===== src/rtl/macguffin_pkg.sv =====
// rtl/macguffin_pkg.sv - shared width, word type and bit-permutation table for the MacGuffin P-box
package macguffin_pkg;

    localparam int PBOX_W = 48;

    typedef logic [PBOX_W-1:0] pbox_word_t;

    // Source bit of data for each output bit; element i feeds out[i].
    // Six-entry rows, starting at out[0], are the S-box input groups from the LSB end.
    localparam logic [5:0] PBOX_SRC [PBOX_W] = '{
        6'd6,  6'd12, 6'd27, 6'd31, 6'd34, 6'd36,
        6'd8,  6'd13, 6'd20, 6'd26, 6'd32, 6'd38,
        6'd10, 6'd14, 6'd16, 6'd19, 6'd39, 6'd40,
        6'd3,  6'd9,  6'd17, 6'd28, 6'd37, 6'd47,
        6'd5,  6'd11, 6'd29, 6'd30, 6'd33, 6'd35,
        6'd0,  6'd15, 6'd18, 6'd23, 6'd41, 6'd44,
        6'd1,  6'd7,  6'd21, 6'd24, 6'd43, 6'd46,
        6'd2,  6'd4,  6'd22, 6'd25, 6'd42, 6'd45
    };

endpackage


===== src/rtl/macguffin_p_box_comb.sv =====
// rtl/macguffin_p_box_comb.sv - pure wiring map data -> P(data) built from PBOX_SRC
module macguffin_p_box_comb
    import macguffin_pkg::*;
(
    input  logic [PBOX_W-1:0] data,
    output logic [PBOX_W-1:0] perm
);

    for (genvar i = 0; i < PBOX_W; i++) begin : g_bit
        assign perm[i] = data[PBOX_SRC[i]];
    end

endmodule


===== src/rtl/macguffin_p_box.sv =====
// rtl/macguffin_p_box.sv - 48-bit P-box with combinational output and a valid-qualified registered copy
module macguffin_p_box
    import macguffin_pkg::*;
(
    input  logic              clk,
    input  logic              rst,
    input  logic [PBOX_W-1:0] data,
    input  logic              in_valid,
    output logic [PBOX_W-1:0] permutation,
    output logic [PBOX_W-1:0] perm_q,
    output logic              out_valid
);

    pbox_word_t perm_comb;
    pbox_word_t perm_d;
    logic       out_valid_d;
    logic       out_valid_q;

    macguffin_p_box_comb u_comb (
        .data (data),
        .perm (perm_comb)
    );

    assign permutation = perm_comb;
    assign out_valid   = out_valid_q;

    // The register holds its last result across gaps; only the flag drops.
    always_comb begin
        perm_d      = perm_q;
        out_valid_d = 1'b0;
        if (in_valid) begin
            perm_d      = perm_comb;
            out_valid_d = 1'b1;
        end
    end

    always_ff @(posedge clk) begin
        if (rst) begin
            perm_q      <= '0;
            out_valid_q <= 1'b0;
        end else begin
            perm_q      <= perm_d;
            out_valid_q <= out_valid_d;
        end
    end

endmodule


===== config.mk =====
export PLATFORM = ihp-sg13g2
export DESIGN_NAME = macguffin_p_box
export DESIGN_NICKNAME = d
export VERILOG_FILES = /design/src/rtl/macguffin_pkg.sv /design/src/rtl/macguffin_p_box_comb.sv /design/src/rtl/macguffin_p_box.sv
export SDC_FILE = /design/constraint.sdc
export NUM_CORES = 1
export LEC_CHECK = 0
export ABC_AREA = 1
export BUFFER_PORTS_ARGS = -buffer_cell sg13g2_buf_2
export CORE_MARGIN = 20
export CORE_UTILIZATION = 40
export CTS_BUF_LIST = sg13g2_buf_4
export DETAILED_ROUTE_END_ITERATION = 7
export MAX_ROUTING_LAYER = Metal4
export PLACE_DENSITY = 0.69
export SETUP_SLACK_MARGIN = 0.02
export SYNTH_ARGS = -nofsm -noshare
export SYNTH_HDL_FRONTEND = slang
export SYNTH_SLANG_ARGS = --single-unit

===== constraint.sdc =====
create_clock -name clk -period 0.8 [get_ports clk]
set_input_delay 0.16 -clock clk [delete_from_list [all_inputs] [get_ports clk]]
set_output_delay 0.16 -clock clk [all_outputs]
set_load 0.02 [all_outputs]

# Word level (Yosys, flattened, before mapping)
# Index checks and enable logic that the tools add are counted.
[word_totals]
regBits = 49
output_inout_bits = 97
[op_classes]
n_mux = 1
[ops]
columns = ["op", "count"]
rows = [
  ["1-bit two-way mux", 1],
]

# Depth between registers and ports, before layout
# Gate-level depths: netlist of the first run.
[depth]
word_depth = 1
ltp_mapped = 6

# Modules after synthesis
# From an unflattened synthesis of the first run, not the netlist that was laid out.
[hier_totals]
hier_cells = 405
area_unflattened_um2 = 5387.0
[by_module_without_submodules]
columns = ["mod", "cells_each", "area_per_inst_um2", "seq_area_each_um2", "n_inst"]
rows = [
  ["macguffin_p_box", 357, 5038.6, 2400.5, 1],
  ["macguffin_p_box_comb", 48, 348.4, 0.0, 1],
]

# Worst setup path before layout of the first run
# No wires, ideal clock.
[synth_timing]
path_type = "in2reg"
startpoint = "in in_valid"
endpoint = "reg perm_q[26]"
arrival_ns = 0.494
setup_slack_ns = 0.187
t_required_ns = 0.681
stages = 6
cell_sequence = "buf_16 buf_16 buf_16 nand2_1 nand2_1 nor2b_2"
[synth_lines]
columns = ["item", "line", "text"]
rows = [
  ["start, declared", "macguffin_p_box.sv:8", "input logic in_valid,"],
  ["end signal, assigned", "macguffin_p_box.sv:42", "perm_q <= perm_d;"],
  ["end, declared", "macguffin_p_box.sv:10", "output logic [PBOX_W-1:0] perm_q,"],
]

# Worst setup path in the final report of the first run
[layout_timing]
startpoint = "reg perm_q[43]"
endpoint = "out perm_q[43]"
# No word-level cell between the ends.

==> metrics, run 1 <==
CP endpoint kind=output port; RR Endpoint=perm_q[14]; outcome=completed; launching element type of the critical path=flop; Seq cells post-synth=49; leakage=389 nW; proportion of netlist area held by the largest area contributor=0.446; Gate power share=0.179; syn_area_per_cell=13.3 um2; PwrDens=795 mW/mm2; layout cell share with drive strength beyond 1=0.376; cts hold-fix bufs=0; first-pass GRT wire length=16900 um; critical-path cell list=buf_2; VDD IR-drop max=0.0162 V; Hold Violations, Final=0; Clock Latency Late Sink=0.23 ns; Worst-path clk slew=0.05 ns; die extent in x=156 um; Post-CTS Setup Bufs=0; Largest stage delay, worst path=0.20 ns; drt via density=4.17; period utilization=0.882; Tapcells=0; Yosys cell types=15; # DRC=0; CP max stage cell=dfrbpq_1; Yosys top cell by area=dfrbpq_1; WP data required=0.64 ns; post-synthesis sequential area ratio=0.446; Worst slew margin=0.945; Power Internal=4.38 mW; FMAX=1420 MHz; Post-Synthesis Cells=405; CTS max path bufs=2; CP startpoint=perm_q[43]; # nets final=633; filler cell count=802; Switching Fraction=0.206; largest net degree at the start of global routing=9; Hold WS=0.0672 ns; placed inst area=0.00677 mm2; GRT overflow=0; Reg-to-Reg Start=perm_q[14]; initial antenna violation count=0; Layout Utilization=0.547; clock sinks=49; max-fanout violation count=0; Pre-antenna DRT Iters=4; Initial Util=0.425; core area=0.0127 mm2; reg2reg setup slack=0.29 ns; sw power=1.14 mW; total CTS buffers=9; yosys warns=1; clk root buf=buf_4; RD Place Congestion=0.706; Slew Viols, Final=0; most frequent cells in the layout=buf_2 (149), nand2_1 (115), inv_1 (103), dfrbpq_1 (49), tiehi (49); number of global-route vias before repair=2616; Maximum Capacitance Violations=0; skew final=0 ns; Hold Path Class=in2reg; clock power share=0.182; WP buf/inv=1; final antenna-violating net count=0; number of H-tree levels=3; Setup crit end=perm_q[43]; Setup TNS=0 ns; I/O Buffers=147; FF-to-FF path depth=3; GRT Total Usage=0.0872; Crit path max-delay family=flip-flops; largest cells by area after synthesis=dfrbpq_1 (45%), nand2_1 (15%), inv_1 (9.7%), buf_1 (6.5%), nand2_2 (5.9%); post-DP HPWL=9630 um; multi-input logic area=0.00166 mm2; io pins=148; Area Overhead vs Synth=28.9%; DR WL/cell=19.3 um; commonest non-fill, non-tap cell in the layout=buf_2; Syn Std Cell Area=0.00539 mm2; vias=2450; Setup CP Type=reg2out; initial DRC count=82; crit-path max FO=2; minimum clock period=0.705 ns; Die ar.=0.0244 mm2; Resize count post-CTS=0; storage element area=0.00240 mm2; TritonCTS clock tree=built; setup violators final=0; CP Depth=1; crit path DAT=0.55 ns; total wire length=11300 um; unrepaired setup endpoints after global routing=false; n_diodes=0; Slew @ Worst Pin=0.139 ns; Rows=29; sequential share of power=0.639; die height=156 um; final instance area=0.00694 mm2
layout make-up:
type / instances / share of cell area
Clock buffer: 9 / 0.0188
Clock inverter: 7 / 0.00549
Inverter: 98 / 0.0789
Multi-Input combinational cell: 193 / 0.239
Sequential cell: 49 / 0.346
Tie cell: 49 / 0.0512
Timing Repair Buffer: 182 / 0.261
cells by family (layout without fill, tap and decap cells):
family / after synthesis / count (layout) / synth area share
buffers and inverters: 162 / 296 / 0.245
DFF: 49 / 49 / 0.446
and+or+nand+nor: 193 / 193 / 0.308
other: 1 / 49 / 0.00135
sequential cells by signal, indices dropped and copies added, names as in the netlist:
register,cells
perm_q,48
out_valid,1
per-layer routing:
metal | up-vias | GRT usage | wire [um]
Metal5 | - | - | 0
Metal4 | 0 | 0 | 74
Metal3 | 11 | 0.102 | 5330
Metal2 | 1022 | 0.155 | 5930
Metal1 | 1417 | - | -
how the worst min path moves through the flow:
stage | depth (start not counted) | slack [ns] | to | from
CTS | 2 | 0.05 | out_valid | rst
global placement | 2 | 0.31 | out_valid | rst
finish | 2 | 0.07 | out_valid | rst
floorplan | 1 | 0.22 | out_valid | rst
detailed placement | 2 | 0.31 | out_valid | rst
global route | 2 | 0.04 | out_valid | rst
cell usage after synthesis, drive strengths merged:
master  instances
dfrbpq         49
buf            64
tiehi           1
inv            98
nor2            1
nor2b          48
nand2         144
metrics by stage:
step | power [mW] | cells | setup WS [ns]
2_1_floorplan | 4.22 | 453 | 0.187
3_3_place_gp | 4.55 | 571 | 0.0271
3_5_place_dp | 4.57 | 571 | 0.0216
4_1_cts | 5.59 | 587 | 0.0691
5_1_grt | 5.79 | 587 | 0.0259
6_report | 5.52 | 587 | 0.0946
power by group through the flow:
stage / clock, mW / combinational (mW) / sequential, mW
after floorplan: 0 / 0.567 / 3.65
after global placement: 0 / 0.985 / 3.57
after detailed placement: 0 / 0.997 / 3.57
after CTS: 1.06 / 1.00 / 3.53
after global routing: 1.17 / 1.08 / 3.53
final: 1.00 / 0.990 / 3.53
No activity file was read; power rests on OpenSTA's default activity.
==> run 2, diff against run 1 <==
PLACE_DENSITY = 0.8   (was 0.69)
REMOVE_ABC_BUFFERS = 1   (was unset)
==> run 2 against run 1 <==
Against the previous run: sequential power hardly changed; largest cell class unchanged; power shrank 0.21%; via count is 2.1% lower; critical path depth unchanged; clock skew unchanged.
==> metrics, run 2 (synthesis gave the netlist of run 1 again) <==
FF-to-FF path depth=3; multi-input logic area=0.00166 mm2; total wire length=11300 um; RD Place Congestion=0.706; CTS max path bufs=2; initial DRC count=53; drt via density=4.13; Hold WS=0.0552 ns; PwrDens=800 mW/mm2; Resize count post-CTS=0; RR Endpoint=perm_q[21]; Gate power share=0.178; FMAX=1410 MHz; commonest non-fill, non-tap cell in the layout=buf_2; total CTS buffers=9; final antenna-violating net count=0; crit-path max FO=2; GRT overflow=0; Tapcells=0; most frequent cells in the layout=buf_2 (151), nand2_1 (115), inv_1 (103), dfrbpq_1 (49), tiehi (49); Reg-to-Reg Start=perm_q[21]; Power Internal=4.37 mW; max reg flops=48; # DRC=0; first-pass GRT wire length=16900 um; core area=0.0127 mm2; period utilization=0.884; CP startpoint=perm_q[43]; GRT Total Usage=0.0874; post-DP HPWL=9720 um; n_diodes=0; Crit path max-delay family=flip-flops; outcome=completed; # nets final=627; leakage=403 nW; vias=2398; Slew @ Worst Pin=0.167 ns; Slew Viols, Final=0; Die ar.=0.0244 mm2; Hold Path Class=in2reg; io pins=148; VDD IR-drop max=0.0174 V; TritonCTS clock tree=built; largest net degree at the start of global routing=9; storage element area=0.00240 mm2; CP Depth=1; unrepaired setup endpoints after global routing=false; die height=156 um; Hold Violations, Final=0; Rows=29; DR WL/cell=19.5 um; Initial Util=0.425; Setup CP Type=reg2out; skew final=0 ns; setup violators final=0; Switching Fraction=0.206; WP buf/inv=1; die extent in x=156 um; layout cell share with drive strength beyond 1=0.380; sw power=1.13 mW; Largest Register=perm_q; Largest stage delay, worst path=0.20 ns; Pre-antenna DRT Iters=4; Worst-path clk slew=0.05 ns; Worst slew margin=0.933; number of global-route vias before repair=2621; Worst Hold Depth=2; clk root buf=buf_4; cts hold-fix bufs=0; crit path DAT=0.55 ns; critical-path cell list=buf_2; CP max stage cell=dfrbpq_1; Maximum Capacitance Violations=0; filler cell count=748; Post-CTS Setup Bufs=0; clock sinks=49; minimum clock period=0.707 ns; Area Overhead vs Synth=27.8%; WP data required=0.64 ns; initial antenna violation count=0; CP endpoint kind=output port; I/O Buffers=147; reg2reg setup slack=0.30 ns; max-fanout violation count=0; sequential share of power=0.640; launching element type of the critical path=flop; Setup crit end=perm_q[43]; number of H-tree levels=3; clock power share=0.182; Clock Latency Late Sink=0.23 ns; Setup TNS=0 ns
[run 2: changes by cell type in the layout (fill, tap and decap cells not counted), sizes merged]
cell and delta:
buf -6
[run 2: per-layer routing]
metal	global-route usage	vias up	wire (um)
Metal5	-	-	0
Metal4	0	0	119
Metal3	0.0968	14	4870
Metal2	0.162	980	6330
Metal1	-	1404	-
[run 2: metrics by stage]
step,power (mW),cell area [um2],instances,setup slack [ns],util
after floorplan,3.99,4960,389,0.0972,-
after global placement,4.54,6710,565,0.0173,0.529
after detailed placement,4.56,6710,565,-0.00259,0.529
after CTS,5.56,6880,581,0.0611,0.543
after global routing,5.74,6880,581,0.0280,0.543
final,5.51,6880,581,0.0925,0.543
[run 2: final cells by class]
cell class                      count  area share
Timing Repair Buffer              176       0.254
Clock buffer                        9      0.0190
Inverter                           98      0.0796
Tie cell                           49      0.0517
Clock inverter                      7     0.00554
Sequential cell                    49       0.349
Multi-Input combinational cell    193       0.241
[run 2: how the worst min path moves through the flow]
stage	from	endpoint	slack (ns)
2_1_floorplan	rst	out_valid	0.22
3_3_place_gp	rst	out_valid	0.29
3_5_place_dp	rst	out_valid	0.30
4_1_cts	rst	out_valid	0.04
5_1_grt	rst	out_valid	0.04
6_report	rst	out_valid	0.06
[run 2: power by group through the flow]
stage / sequential [mW] / clock (mW) / combinational (mW)
2_1_floorplan: 3.65 / 0 / 0.334
3_3_place_gp: 3.57 / 0 / 0.972
3_5_place_dp: 3.57 / 0 / 0.990
4_1_cts: 3.53 / 1.04 / 0.994
5_1_grt: 3.53 / 1.13 / 1.07
6_report: 3.52 / 1.00 / 0.981
==> run 3, diff against run 2 <==
SYNTH_HIERARCHICAL = 1   (was unset)
==> run 3 against run 2 <==
Against the previous run: critical path depth unchanged; power about the same; sequential power about the same; synthesized cell count unchanged; register-to-register slack better by 0.02 ns; count of clock-buffer cells in the layout unchanged; final area down 0.26%; setup slack better by 0.0029 ns; largest cell class unchanged.
==> metrics, run 3 <==
outcome=completed; post-layout worst setup margin=0.0954 ns; unrepaired setup endpoints after global routing=false; WP data required=0.64 ns; syn_area_per_cell=13.3 um2; Gate power share=0.177; Worst-path clk slew=0.06 ns; Hold Violations, Final=0; period utilization=0.881; sequential share of power=0.640; layout cell share with drive strength beyond 1=0.383; yosys warns=4; Largest stage delay, worst path=0.20 ns; Maximum Capacitance Violations=0; Tapcells=0; Metal4 Routed Length=42 um; most frequent cells in the layout=buf_2 (154), nand2_1 (115), inv_1 (103), dfrbpq_1 (49), tiehi (49); Die ar.=0.0244 mm2; final antenna-violating net count=0; pre-CTS WS=-0.00369 ns; minimum clock period=0.705 ns; final instance area=0.00686 mm2; RD Place Congestion=0.701; Slew Viols, Final=0; CTS max path bufs=2; Worst Hold Depth=2; Switching Fraction=0.206; io pins=148; total CTS buffers=9; Pre-antenna DRT Iters=4; reg2reg setup slack=0.32 ns; number of H-tree levels=3; vias=2359; Seq cells post-synth=49; Power Internal=4.37 mW; largest net degree at the start of global routing=9; Largest Register=perm_q; GRT Total Usage=0.0863; Initial Util=0.425; Synth top cells by count=nand2_1 (115), inv_1 (96), dfrbpq_1 (49); Area Overhead vs Synth=27.4%; clk root buf=buf_4; number of global-route vias before repair=2561; VDD IR-drop max=0.0139 V; max reg flops=48; commonest non-fill, non-tap cell in the layout=buf_2; Worst slew margin=0.938; die extent in x=156 um; skew final=0 ns; post-DP HPWL=9610 um; TritonCTS clock tree=built; leakage=399 nW; critical-path cell list=buf_2; core area=0.0127 mm2; I/O Buffers=147; clock sinks=49; total wire length=11200 um; Hold Path End=out_valid; Rows=29; max-fanout violation count=0; launching element type of the critical path=flop; # DRC=0; CP endpoint kind=output port; Metal3 WL=4790 um; PwrDens=802 mW/mm2; Resize count post-CTS=0; Yosys top cell by area=dfrbpq_1; DR WL/cell=19.2 um; clock power share=0.183; post-synthesis sequential area ratio=0.446; sw power=1.13 mW; Reg-to-Reg Start=perm_q[0]; WP buf/inv=1; first-pass GRT wire length=16800 um; # nets final=629; Syn Std Cell Area=0.00539 mm2; Most used DFF post-synth=dfrbpq_1; Slew @ Worst Pin=0.156 ns; CP max stage cell=dfrbpq_1; placed inst area=0.00670 mm2; Yosys cell types=15; GRT overflow=0; Top Metal Used=Metal4; Setup CP Type=reg2out; Post-Synthesis Cells=405; Metal2 wire length=6370 um; largest cells by area after synthesis=dfrbpq_1 (45%), nand2_1 (15%), inv_1 (9.7%), buf_1 (6.5%), nand2_2 (5.9%); Hold Path Class=in2reg; n_diodes=0; hold path start=rst; cts hold-fix bufs=0; initial antenna violation count=0; Post-CTS Setup Bufs=0; RR Endpoint=perm_q[0]; Clock Latency Late Sink=0.23 ns; most common cell in the synthesized netlist=nand2_1; setup violators final=0; proportion of netlist area held by the largest area contributor=0.446; filler cell count=777; die height=156 um; initial DRC count=72; crit path DAT=0.54 ns; crit-path max FO=2; Crit path max-delay family=flip-flops; drt via density=4.05; FF-to-FF path depth=3; FMAX=1420 MHz
run 3: layout make-up:
class                   instances  area [um2]  area share
tie cells                      49         356      0.0518
repair buffers                178        1730       0.252
clock inverters                 7        38.1     0.00555
clock buffers                   9         131      0.0190
multi-input cells             193        1660       0.242
flip-flops and latches         49        2400       0.350
inverters                      98         548      0.0798
run 3: power by group through the flow:
stage / sequential, mW / combinational, mW / clock, mW
2_1_floorplan: 3.65 / 0.334 / 0
3_3_place_gp: 3.56 / 0.966 / 0
3_5_place_dp: 3.57 / 0.984 / 0
4_1_cts: 3.52 / 0.988 / 1.06
5_1_grt: 3.53 / 1.07 / 1.15
6_report: 3.52 / 0.975 / 1.01
run 3: worst max-delay path by stage:
stage                    start         end  slack [ns]  depth (start not counted)
finish              perm_q[16]  perm_q[16]         0.1                          1
global route         perm_q[7]   perm_q[7]        0.05                          1
CTS                 perm_q[16]  perm_q[16]        0.07                          1
detailed placement    in_valid  perm_q[40]      -0.004                          5
global placement      in_valid  perm_q[46]        0.02                          5
floorplan                  rst  perm_q[27]         0.1                          3
run 3: cell families after synthesis:
family                 Yosys count  share of synthesized area
buffers and inverters          162                      0.245
DFF                             49                      0.446
and+or+nand+nor                193                      0.308
other                            1                    0.00135
run 3: per-stage QoR:
step	power (mW)	util	instances	setup TNS [ns]	hold WS, ns
global route	5.74	0.541	583	0	0.0468
global placement	4.53	0.528	567	0	0.304
CTS	5.57	0.541	583	0	0.0520
finish	5.50	0.541	583	0	0.0673
detailed placement	4.55	0.528	567	-0.00921	0.302
floorplan	3.99	-	389	0	0.216
run 3: layer usage:
layer / global-route usage / up-vias
Metal3: 0.0940 / 18
Metal1: - / 1408
Metal5: - / -
Metal2: 0.162 / 933
Metal4: 0 / 0
